--- config.mk ---
export PLATFORM = asap7
export DESIGN_NAME = wrapper_uart_rx
export DESIGN_NICKNAME = d
export VERILOG_FILES = /design/src/rtl/wrapper_uart_rx.sv
export SDC_FILE = /design/constraint.sdc
export NUM_CORES = 1
export LEC_CHECK = 0
export BUFFER_PORTS_ARGS = -buffer_cell BUFx2_ASAP7_75t_R
export CAP_MARGIN = 10
export CORE_MARGIN = 2
export CORE_UTILIZATION = 45
export CORNER = TC
export CTS_CLUSTER_SIZE = 12
export DETAILED_ROUTE_END_ITERATION = 8
export PLACE_DENSITY = 0.61
export REMOVE_ABC_BUFFERS = 1
export SLEW_MARGIN = 10
export SYNTH_ARGS = -nofsm -noshare
export SYNTH_HDL_FRONTEND = slang
export SYNTH_SLANG_ARGS = --single-unit
--- constraint.sdc ---
# times in ps, capacitances in fF
create_clock -name clk -period 490 [get_ports clk]
set_clock_uncertainty 10 [all_clocks]
set_input_delay 147 -clock clk [delete_from_list [all_inputs] [get_ports clk]]
set_output_delay 147 -clock clk [all_outputs]
set_load 5 [all_outputs]
--- src/rtl/wrapper_uart_rx.sv ---
// wrapper_uart_rx: UART receiver for the board's USB-UART bridge line.
// Default frame is 8N1 (start, 8 data bits LSB first, stop) on an idle-high line.
// Optional feature macro UART_RX_PARITY_EN switches the frame to 8E1.
// That build adds an even-parity check between the data and stop bits and a parityErr_o strobe.
// Each good frame updates symbol_o and pulses newSymbol_o for one cycle.
module wrapper_uart_rx #(
  parameter int CLK_FREQ_HZ = 100_000_000,
  parameter int BAUD_RATE   = 115_200
) (
  input  logic       clk,
  input  logic       rst_n,
  input  logic       uart_rxd_out,
  output logic [7:0] symbol_o,
  output logic       newSymbol_o
`ifdef UART_RX_PARITY_EN
  ,output logic      parityErr_o
`endif
);

  localparam int CLKS_PER_BIT = CLK_FREQ_HZ / BAUD_RATE;
  localparam int CNT_W        = $clog2(CLKS_PER_BIT) + 1;

  localparam logic [CNT_W-1:0] CNT_ZERO = {CNT_W{1'b0}};
  localparam logic [CNT_W-1:0] CNT_ONE  = {{(CNT_W-1){1'b0}}, 1'b1};
  localparam logic [CNT_W-1:0] CNT_HALF = CNT_W'(CLKS_PER_BIT / 2 - 1);
  localparam logic [CNT_W-1:0] CNT_FULL = CNT_W'(CLKS_PER_BIT - 1);

  typedef enum logic [2:0] {
    S_IDLE      = 3'd0,
    S_START     = 3'd1,
    S_DATA      = 3'd2,
`ifdef UART_RX_PARITY_EN
    S_PARITY    = 3'd5,
`endif
    S_STOP      = 3'd3,
    S_WAIT_IDLE = 3'd4
  } state_t;

`ifdef UART_RX_PARITY_EN
  // Even parity: the parity bit makes the total count of ones even.
  function automatic logic even_parity(input logic [7:0] data);
    return ^data;
  endfunction
`endif

  logic             rxd_meta_r;
  logic             rxd_s;
  state_t           state_r,   state_nxt;
  logic [CNT_W-1:0] clk_cnt_r, clk_cnt_nxt;
  logic [2:0]       bit_idx_r, bit_idx_nxt;
  logic [7:0]       shift_r,   shift_nxt;
  logic [7:0]       symbol_r,  symbol_nxt;
  logic             new_sym_r, new_sym_nxt;
`ifdef UART_RX_PARITY_EN
  logic             perr_r,    perr_nxt;
`endif

  // Two-flop synchronizer; both stages idle high so reset never looks like a start bit.
  always_ff @(posedge clk or negedge rst_n) begin
    if (!rst_n) begin
      rxd_meta_r <= 1'b1;
      rxd_s      <= 1'b1;
    end else begin
      rxd_meta_r <= uart_rxd_out;
      rxd_s      <= rxd_meta_r;
    end
  end

  // State, counters, shift register and registered outputs.
  always_ff @(posedge clk or negedge rst_n) begin
    if (!rst_n) begin
      state_r   <= S_IDLE;
      clk_cnt_r <= CNT_ZERO;
      bit_idx_r <= 3'd0;
      shift_r   <= 8'h00;
      symbol_r  <= 8'h00;
      new_sym_r <= 1'b0;
`ifdef UART_RX_PARITY_EN
      perr_r    <= 1'b0;
`endif
    end else begin
      state_r   <= state_nxt;
      clk_cnt_r <= clk_cnt_nxt;
      bit_idx_r <= bit_idx_nxt;
      shift_r   <= shift_nxt;
      symbol_r  <= symbol_nxt;
      new_sym_r <= new_sym_nxt;
`ifdef UART_RX_PARITY_EN
      perr_r    <= perr_nxt;
`endif
    end
  end

  // Next-state logic: bit timing, mid-bit sampling and frame accept/reject.
  always_comb begin
    state_nxt   = state_r;
    clk_cnt_nxt = clk_cnt_r;
    bit_idx_nxt = bit_idx_r;
    shift_nxt   = shift_r;
    symbol_nxt  = symbol_r;
    new_sym_nxt = 1'b0;
`ifdef UART_RX_PARITY_EN
    perr_nxt    = 1'b0;
`endif
    case (state_r)
      S_IDLE: begin
        clk_cnt_nxt = CNT_ZERO;
        if (!rxd_s) begin
          state_nxt = S_START;
        end else begin
          state_nxt = S_IDLE;
        end
      end
      S_START: begin
        if (clk_cnt_r == CNT_HALF) begin
          clk_cnt_nxt = CNT_ZERO;
          // Still low at mid start bit: a real start; otherwise a glitch.
          if (!rxd_s) begin
            state_nxt   = S_DATA;
            bit_idx_nxt = 3'd0;
          end else begin
            state_nxt = S_IDLE;
          end
        end else begin
          clk_cnt_nxt = clk_cnt_r + CNT_ONE;
        end
      end
      S_DATA: begin
        if (clk_cnt_r == CNT_FULL) begin
          clk_cnt_nxt          = CNT_ZERO;
          shift_nxt[bit_idx_r] = rxd_s;
          if (bit_idx_r == 3'd7) begin
            bit_idx_nxt = 3'd0;
`ifdef UART_RX_PARITY_EN
            state_nxt   = S_PARITY;
`else
            state_nxt   = S_STOP;
`endif
          end else begin
            bit_idx_nxt = bit_idx_r + 3'd1;
          end
        end else begin
          clk_cnt_nxt = clk_cnt_r + CNT_ONE;
        end
      end
`ifdef UART_RX_PARITY_EN
      S_PARITY: begin
        if (clk_cnt_r == CNT_FULL) begin
          clk_cnt_nxt = CNT_ZERO;
          if (rxd_s == even_parity(shift_r)) begin
            state_nxt = S_STOP;
          end else begin
            // Drop the frame and let the line return high before hunting again.
            perr_nxt  = 1'b1;
            state_nxt = S_WAIT_IDLE;
          end
        end else begin
          clk_cnt_nxt = clk_cnt_r + CNT_ONE;
        end
      end
`endif
      S_STOP: begin
        if (clk_cnt_r == CNT_FULL) begin
          clk_cnt_nxt = CNT_ZERO;
          if (rxd_s) begin
            // Back to IDLE mid stop bit so a following start bit needs no gap.
            symbol_nxt  = shift_r;
            new_sym_nxt = 1'b1;
            state_nxt   = S_IDLE;
          end else begin
            state_nxt = S_WAIT_IDLE;
          end
        end else begin
          clk_cnt_nxt = clk_cnt_r + CNT_ONE;
        end
      end
      S_WAIT_IDLE: begin
        clk_cnt_nxt = CNT_ZERO;
        // A break (line held low) must not be taken as a stream of start bits.
        if (rxd_s) begin
          state_nxt = S_IDLE;
        end else begin
          state_nxt = S_WAIT_IDLE;
        end
      end
      default: begin
        state_nxt   = S_IDLE;
        clk_cnt_nxt = CNT_ZERO;
        bit_idx_nxt = 3'd0;
      end
    endcase
  end

  assign symbol_o    = symbol_r;
  assign newSymbol_o = new_sym_r;
`ifdef UART_RX_PARITY_EN
  assign parityErr_o = perr_r;
`endif

endmodule

==> results_dict.tcl, run 1 <==
set metrics [dict create \
    status "complete, no violations" \
    fin_crit_ps 322 \
    crit_family "simple AND/OR/NAND/NOR gates" \
    postSynth.asyncResetShare_pct 100 \
    power_frac_seq_pct 48.6 \
    die_w_um 11.8 \
    initial_core_util_pct 46.7 \
    cts_buffers 5 \
    ys_seq_area_share_pct 50.1 \
    clock-sinks 36 \
    ys_warn_count 1 \
    grt_max_degree 37 \
    cts_hold_buffers 0 \
    max_freq_ghz 3.11 \
    avgSynthCellArea_um2 0.151 \
    design_area_um2 31.2 \
    numPortBuffers 11 \
    synth_cells 181 \
    clock_latency_ps 52 \
    rows 28 \
    crit_chain "NAND2x1 > OR4x1 > OA31x2 > OA21x2 > AND3x1" \
    track_usage_pct 4.08 \
    synth-xor-area-share_pct 1.82 \
    synth_compound_area_share_pct 13.9 \
    holdCritPathClass "reg -> reg" \
    fin_crit_sh_pct 65.7 \
    clk_path_buf_depth 2 \
    hold_viol_final 0 \
    grt_pass1_wl_um 759 \
    yosysUniqueCellTypes 27 \
    path_max_fanout 12 \
    die_h_um 11.8 \
    synth_comb_area_leader "simple AND/OR/NAND/NOR gates" \
    worst_setup_path_end_kind "flop" \
    p_sw_w 0.0000333 \
    drt-initial-drc-count 19 \
    clk_pin_slew_ps 34 \
    place.gp.congestion 0.517 \
    cp.required_ps 515 \
    pwr-share-clk_pct 47.2 \
    num_antenna_cells 0 \
    cts-root-buf "BUFx2" \
    synth_area_leaders "DFFASRHQNx1, NAND2x1, OA21x2" \
    path_buf_inv 0 \
    synthSimpleGateAreaFrac_pct 28.2 \
    drive_gt1_share_pct 21.7 \
    dr.pass1.iters 2 \
    grt_setup_unrepaired "false" \
    antenna_left 0 \
    relSlewSlack_pct 50.2 \
    synth_top_area_share_pct 50.1 \
    placed_cells 274 \
    overflow 0 \
    core-area_um2 58.4 \
    cts_setup_buffers 0 \
    power_density_mw_per_mm2 3330 \
    startpoint_type "flop" \
    cp_slowest_stage_delay_ps 77 \
    fillers 320 \
    power_frac_comb_pct 4.2 \
    slowest_stage "DFFASRHQNx1" \
    syn_area_um2 27.3 \
    total_leakage_power_nw 22.4 \
    io_pins 12 \
    setup-violations-final 0 \
    h-tree-depth 2 \
    grt_pass1_vias 1657 \
    tns_ps 0 \
    vias_per_cell 6.37 \
    stdcell_count 282 \
    cts_tree "built" \
    swShare_pct 32.1 \
    max_slew.worst_pin.slew_ps 159 \
    via_count 1795 \
    areaGrowthSynthToFinish_pct 14.5 \
    die_area_um2 139 \
    cap_violations 0 \
    place_hpwl_um 320 \
    cell_internal_pwr_w 0.0000706 \
    drc 0 \
    wl_um 437 \
    post_drt_wl_per_cell_um 1.55 \
    synth-seq-cells 36 \
    ys.flop_type "DFFASRHQNx1" \
    synth_largest_area_cell "DFFASRHQNx1" \
    synth_fa_ha_area_share_pct 0 \
    worstPathArrival_ps 347 \
    ir_drop_mv 0.909 \
    slew_viol_final 0 \
    nNetsFinal 228 \
    worstSetupPathType "reg -> reg" \
    placed_area_um2 30.5 \
    post_cts_resized 0 \
]
-- area by class of cell --
type | instances | area (um^2) | area share (%)
repair buffers | 11 | 0.802 | 2.57
clock inverters | 1 | 0.0875 | 0.280
clock buffers | 7 | 0.612 | 1.96
multi-input cells | 115 | 12.0 | 38.4
well taps | 56 | 1.63 | 5.23
tie cells | 36 | 1.57 | 5.05
inverters | 20 | 0.875 | 2.80
flip-flops and latches | 36 | 13.6 | 43.7
-- cells in the final DEF (no fill, tap or decap), types with 8 or more instances in the layout --
cell type and count:
AND3x1 10, BUFx2 17, DFFASRHQNx1 36, INVx1 20, NAND2x1 19, OA21x2 14, OR3x1 12, OR4x1 8
TIEHIx1 36
-- cell families after synthesis --
logic type,Yosys count
flip-flops,36
other,1
buffers and inverters,29
AND/OR/NAND/NOR,79
XOR/XNOR,3
AO/OA/AOI/OAI,33
-- state kept, by name, indices dropped and copies added, names as in the netlist --
| signal | count |
|---|---|
| symbol_o | 8 |
| newSymbol_o | 1 |
| clk_cnt_r | 11 |
| bit_idx_r | 3 |
| rxd_meta_r | 1 |
| state_r | 3 |
| shift_r | 8 |
| rxd_s | 1 |
-- power groups by stage --
stage	Sequential [W]	Clock, W	Combinational, W
after global placement	0.0000523	0	0.00000420
after CTS	0.0000505	0.0000503	0.00000423
after detailed placement	0.0000524	0	0.00000421
final	0.0000505	0.0000491	0.00000431
after global routing	0.0000505	0.0000527	0.00000474
after floorplan	0.0000523	0	0.00000227
-- worst paths after layout --
kind,slack [ps],to,cells past startpoint,from
setup / recovery,168,clk_cnt_r[6],5,clk_cnt_r[3]
hold / removal,35,rxd_s,1,rxd_meta_r
setup reg to reg,168,clk_cnt_r[6],5,clk_cnt_r[3]
hold reg to reg,35,rxd_s,1,rxd_meta_r
max in group asynchronous,289,rxd_meta_r,1,rst_n
min in group asynchronous,109,symbol_o[6],1,rst_n
-- cell usage after synthesis (4+ instances only) --
| cell type | n |
|---|---|
| AND5x1 | 6 |
| NOR2x1 | 4 |
| NAND2x1 | 19 |
| AND2x2 | 5 |
| OR3x1 | 12 |
| BUFx2 | 5 |
| OA21x2 | 14 |
| AND3x1 | 10 |
| AO21x1 | 4 |
| BUFx3 | 4 |
| INVx1 | 20 |
| OAI21x1 | 4 |
| AND4x1 | 6 |
| DFFASRHQNx1 | 36 |
| OR4x1 | 8 |
| OR2x2 | 4 |
| AOI21x1 | 6 |
-- metal layers --
metal	GRT usage [%]	routed length, um	part of all wire, %
M2	8.67	169	39
M3	8.58	229	52
M4	1.42	29	6.6
M5	1.10	8	1.8
M6	0	0	0
M7	0	0	0
-- through the flow --
| step | setup WS, ps | util [%] | hold WS, ps | power (W) |
|---|---|---|---|---|
| final | 168 | 53.4 | 35.3 | 0.000104 |
| after floorplan | 196 | - | 36.6 | 0.0000545 |
| after detailed placement | 171 | 52.2 | 37.6 | 0.0000566 |
| after CTS | 167 | 53.4 | 35.6 | 0.000105 |
| after global routing | 159 | 53.4 | 38.9 | 0.000108 |
| after global placement | 175 | 52.2 | 36.6 | 0.0000565 |
Power figures use the tool's default switching activity.
==> run 2: changes to the inputs <==
--- a/config.mk
+++ b/config.mk
@@ -5,6 +5,7 @@
 export SDC_FILE = /design/constraint.sdc
 export NUM_CORES = 1
 export LEC_CHECK = 0
+export ABC_AREA = 1
 export BUFFER_PORTS_ARGS = -buffer_cell BUFx2_ASAP7_75t_R
 export CAP_MARGIN = 10
 export CORE_MARGIN = 2
==> constraint.sdc (replaced) <==
# times in ps, capacitances in fF
create_clock -name clk -period 330 [get_ports clk]
set_clock_uncertainty 10 [all_clocks]
set_input_delay 99 -clock clk [delete_from_list [all_inputs] [get_ports clk]]
set_output_delay 99 -clock clk [all_outputs]
set_load 5 [all_outputs]
==> run 2 against run 1 <==
Worst hold slack lost 7.2 ps. Setup slack lost 130 ps. Total power grew 41%. Sequential power grew 48%. Synthesized cell count grew 32%. Non-clock buffer count is the same. Maximum frequency grew 12%. Global-route usage is essentially flat. Die area grew 12%. Combinational power grew 60%. Critical endpoint is now bit_idx_r[2]. Largest cell class is now multi-input combinational cells.
==> results_dict.tcl, run 2 <==
set metrics [dict create \
    status "complete, no violations" \
    synth_top_area_share_pct 42.5 \
    cell_internal_pwr_w 0.0000941 \
    slew_viol_final 0 \
    numPortBuffers 11 \
    fin_crit_ps 287 \
    synth_cells 239 \
    cts_tree "built" \
    nNetsFinal 291 \
    h-tree-depth 2 \
    die_h_um 12.4 \
    place.gp.congestion 0.525 \
    max_slew.worst_pin.slew_ps 161 \
    grt_pass1_wl_um 829 \
    wl_um 472 \
    swShare_pct 36.0 \
    overflow 0 \
    max_flop_register "clk_cnt_r" \
    post_drt_wl_per_cell_um 1.35 \
    synth_area_leaders "DFFASRHQNx1, NOR2x1, NAND2x1" \
    num_antenna_cells 0 \
    total_leakage_power_nw 25.5 \
    clk_pin_slew_ps 37 \
    ys.flop_type "DFFASRHQNx1" \
    avgSynthCellArea_um2 0.134 \
    synth_fa_ha_area_share_pct 0 \
    power_density_mw_per_mm2 4060 \
    grt_setup_unrepaired "false" \
    setup-violations-final 0 \
    cts_hold_buffers 0 \
    drc 0 \
    antenna_left 0 \
    worst_setup_path_end_kind "flop" \
    synth-xor-area-share_pct 1.50 \
    initial_core_util_pct 47.3 \
    postSynth.asyncResetShare_pct 100 \
    die_w_um 12.4 \
    synth_largest_area_cell "DFFASRHQNx1" \
    tns_ps 0 \
    synth_comb_area_leader "simple AND/OR/NAND/NOR gates" \
    synth_compound_area_share_pct 11.4 \
    clock-sinks 36 \
    ys_warn_count 1 \
    worstPathArrival_ps 329 \
    pwr-share-clk_pct 44.4 \
    power_frac_seq_pct 50.9 \
    cts_setup_buffers 0 \
    dr.pass1.iters 3 \
    layout_common_cells "INVx1, DFFASRHQNx1, TIEHIx1" \
    largest_reg_flops 11 \
    rows 30 \
    cts-root-buf "BUFx2" \
    fin_crit_sh_pct 87.1 \
    synth_common_cells "INVx1, DFFASRHQNx1, NOR2x1, NAND2x1, AND3x1" \
    synthSimpleGateAreaFrac_pct 35.4 \
    startpoint_type "flop" \
    ys_seq_area_share_pct 42.5 \
    via_count 1950 \
    power_frac_comb_pct 4.7 \
    synth.most_common_cell "INVx1" \
    wl_m2_um 209 \
    die_area_um2 155 \
    synth-seq-cells 36 \
    max_freq_ghz 3.48 \
    dp_slack_ps 43.9 \
    holdCritPathClass "in -> reg" \
    worstSetupPathType "reg -> reg" \
    cts_buffers 5 \
    clk_path_buf_depth 2 \
    vias_per_cell 5.59 \
    track_usage_pct 4.08 \
    core-area_um2 67.8 \
    areaGrowthSynthToFinish_pct 12.9 \
    hold_viol_final 0 \
    grt_pass1_vias 1817 \
    cp.required_ps 372 \
    io_pins 12 \
    syn_area_um2 32.1 \
    fillers 395 \
    m3_length_um 222 \
    path_max_fanout 10 \
    fin_ws_ps 42.6 \
    place_hpwl_um 368 \
    clock_latency_ps 54 \
    dr_wl_m4_um 34 \
    p_sw_w 0.0000529 \
    relSlewSlack_pct 49.6 \
    final_common_cell "INVx1" \
    drive_gt1_share_pct 16.6 \
    cap_violations 0 \
    ir_drop_mv 1.35 \
    post_cts_resized 0 \
    drt-initial-drc-count 63 \
    grt_max_degree 37 \
    yosysUniqueCellTypes 29 \
]
[run 2: area by class of cell]
cell class	instances	area (um^2)	share of cell area, %
multi-input combinational	146	15.5	42.8
timing repair buffer	11	0.802	2.21
clock buffer	5	0.365	1.01
tap	60	1.75	4.83
inverter	52	2.36	6.52
tie	36	1.57	4.35
clock inverter	3	0.219	0.604
sequential	36	13.6	37.7
[run 2: worst max-delay path, stage by stage, from the launching register on]
cell and delay (ps):
DFFASRHQNx1 85, INVx2 20, AND3x1 59, INVx1 35
NOR2x2 25, INVx2 19, NAND3x1 20, NAND2x1 11
[run 2: power groups by stage]
stage               sequential [W]  combinational, W  clock (W)
finish                   0.0000749        0.00000690  0.0000652
global route             0.0000748        0.00000764  0.0000712
CTS                      0.0000748        0.00000690  0.0000672
detailed placement       0.0000777        0.00000691          0
global placement         0.0000777        0.00000687          0
floorplan                0.0000776        0.00000393          0
[run 2: logic make-up (layout without fill, tap and decap cells)]
| logic type | count (synthesis) | in the layout |
|---|---|---|
| AOI/OAI and AO/OA | 35 | 35 |
| xor gates and xnor gates | 3 | 3 |
| buffers and inverters | 56 | 71 |
| DFF | 36 | 36 |
| other | 1 | 36 |
| and+or+nand+nor | 108 | 108 |
[run 2: metrics by stage]
step	total power (W)	util [%]	hold slack, ps	cell area [um^2]	instances
floorplan	0.0000815	-	36.6	33.1	270
global placement	0.0000846	52.6	36.9	35.6	341
detailed placement	0.0000846	52.6	37.5	35.6	341
CTS	0.000149	53.4	26.6	36.2	349
global route	0.000154	53.4	22.6	36.2	349
finish	0.000147	53.4	28.1	36.2	349
[run 2: final timing paths]
check	cells past startpoint	slack [ps]	startpoint	to
setup / recovery	7	43	state_r[1]	bit_idx_r[2]
hold / removal	1	28	uart_rxd_out	rxd_meta_r
setup reg to reg	7	43	state_r[1]	bit_idx_r[2]
hold reg to reg	1	35	rxd_meta_r	rxd_s
max in group asynchronous	1	182	rst_n	rxd_s
min in group asynchronous	1	58	rst_n	bit_idx_r[0]
[run 2: per-layer routing]
| layer | vias up | share of wire, % | track usage, % |
|---|---|---|---|
| M6 | 0 | 0 | 0 |
| M2 | 1084 | 44 | 10.1 |
| M7 | - | 0 | 0 |
| M4 | 8 | 7.2 | 1.33 |
| M3 | 59 | 47 | 7.34 |
| M1 | 799 | - | - |
| M5 | 0 | 1.3 | 1.18 |
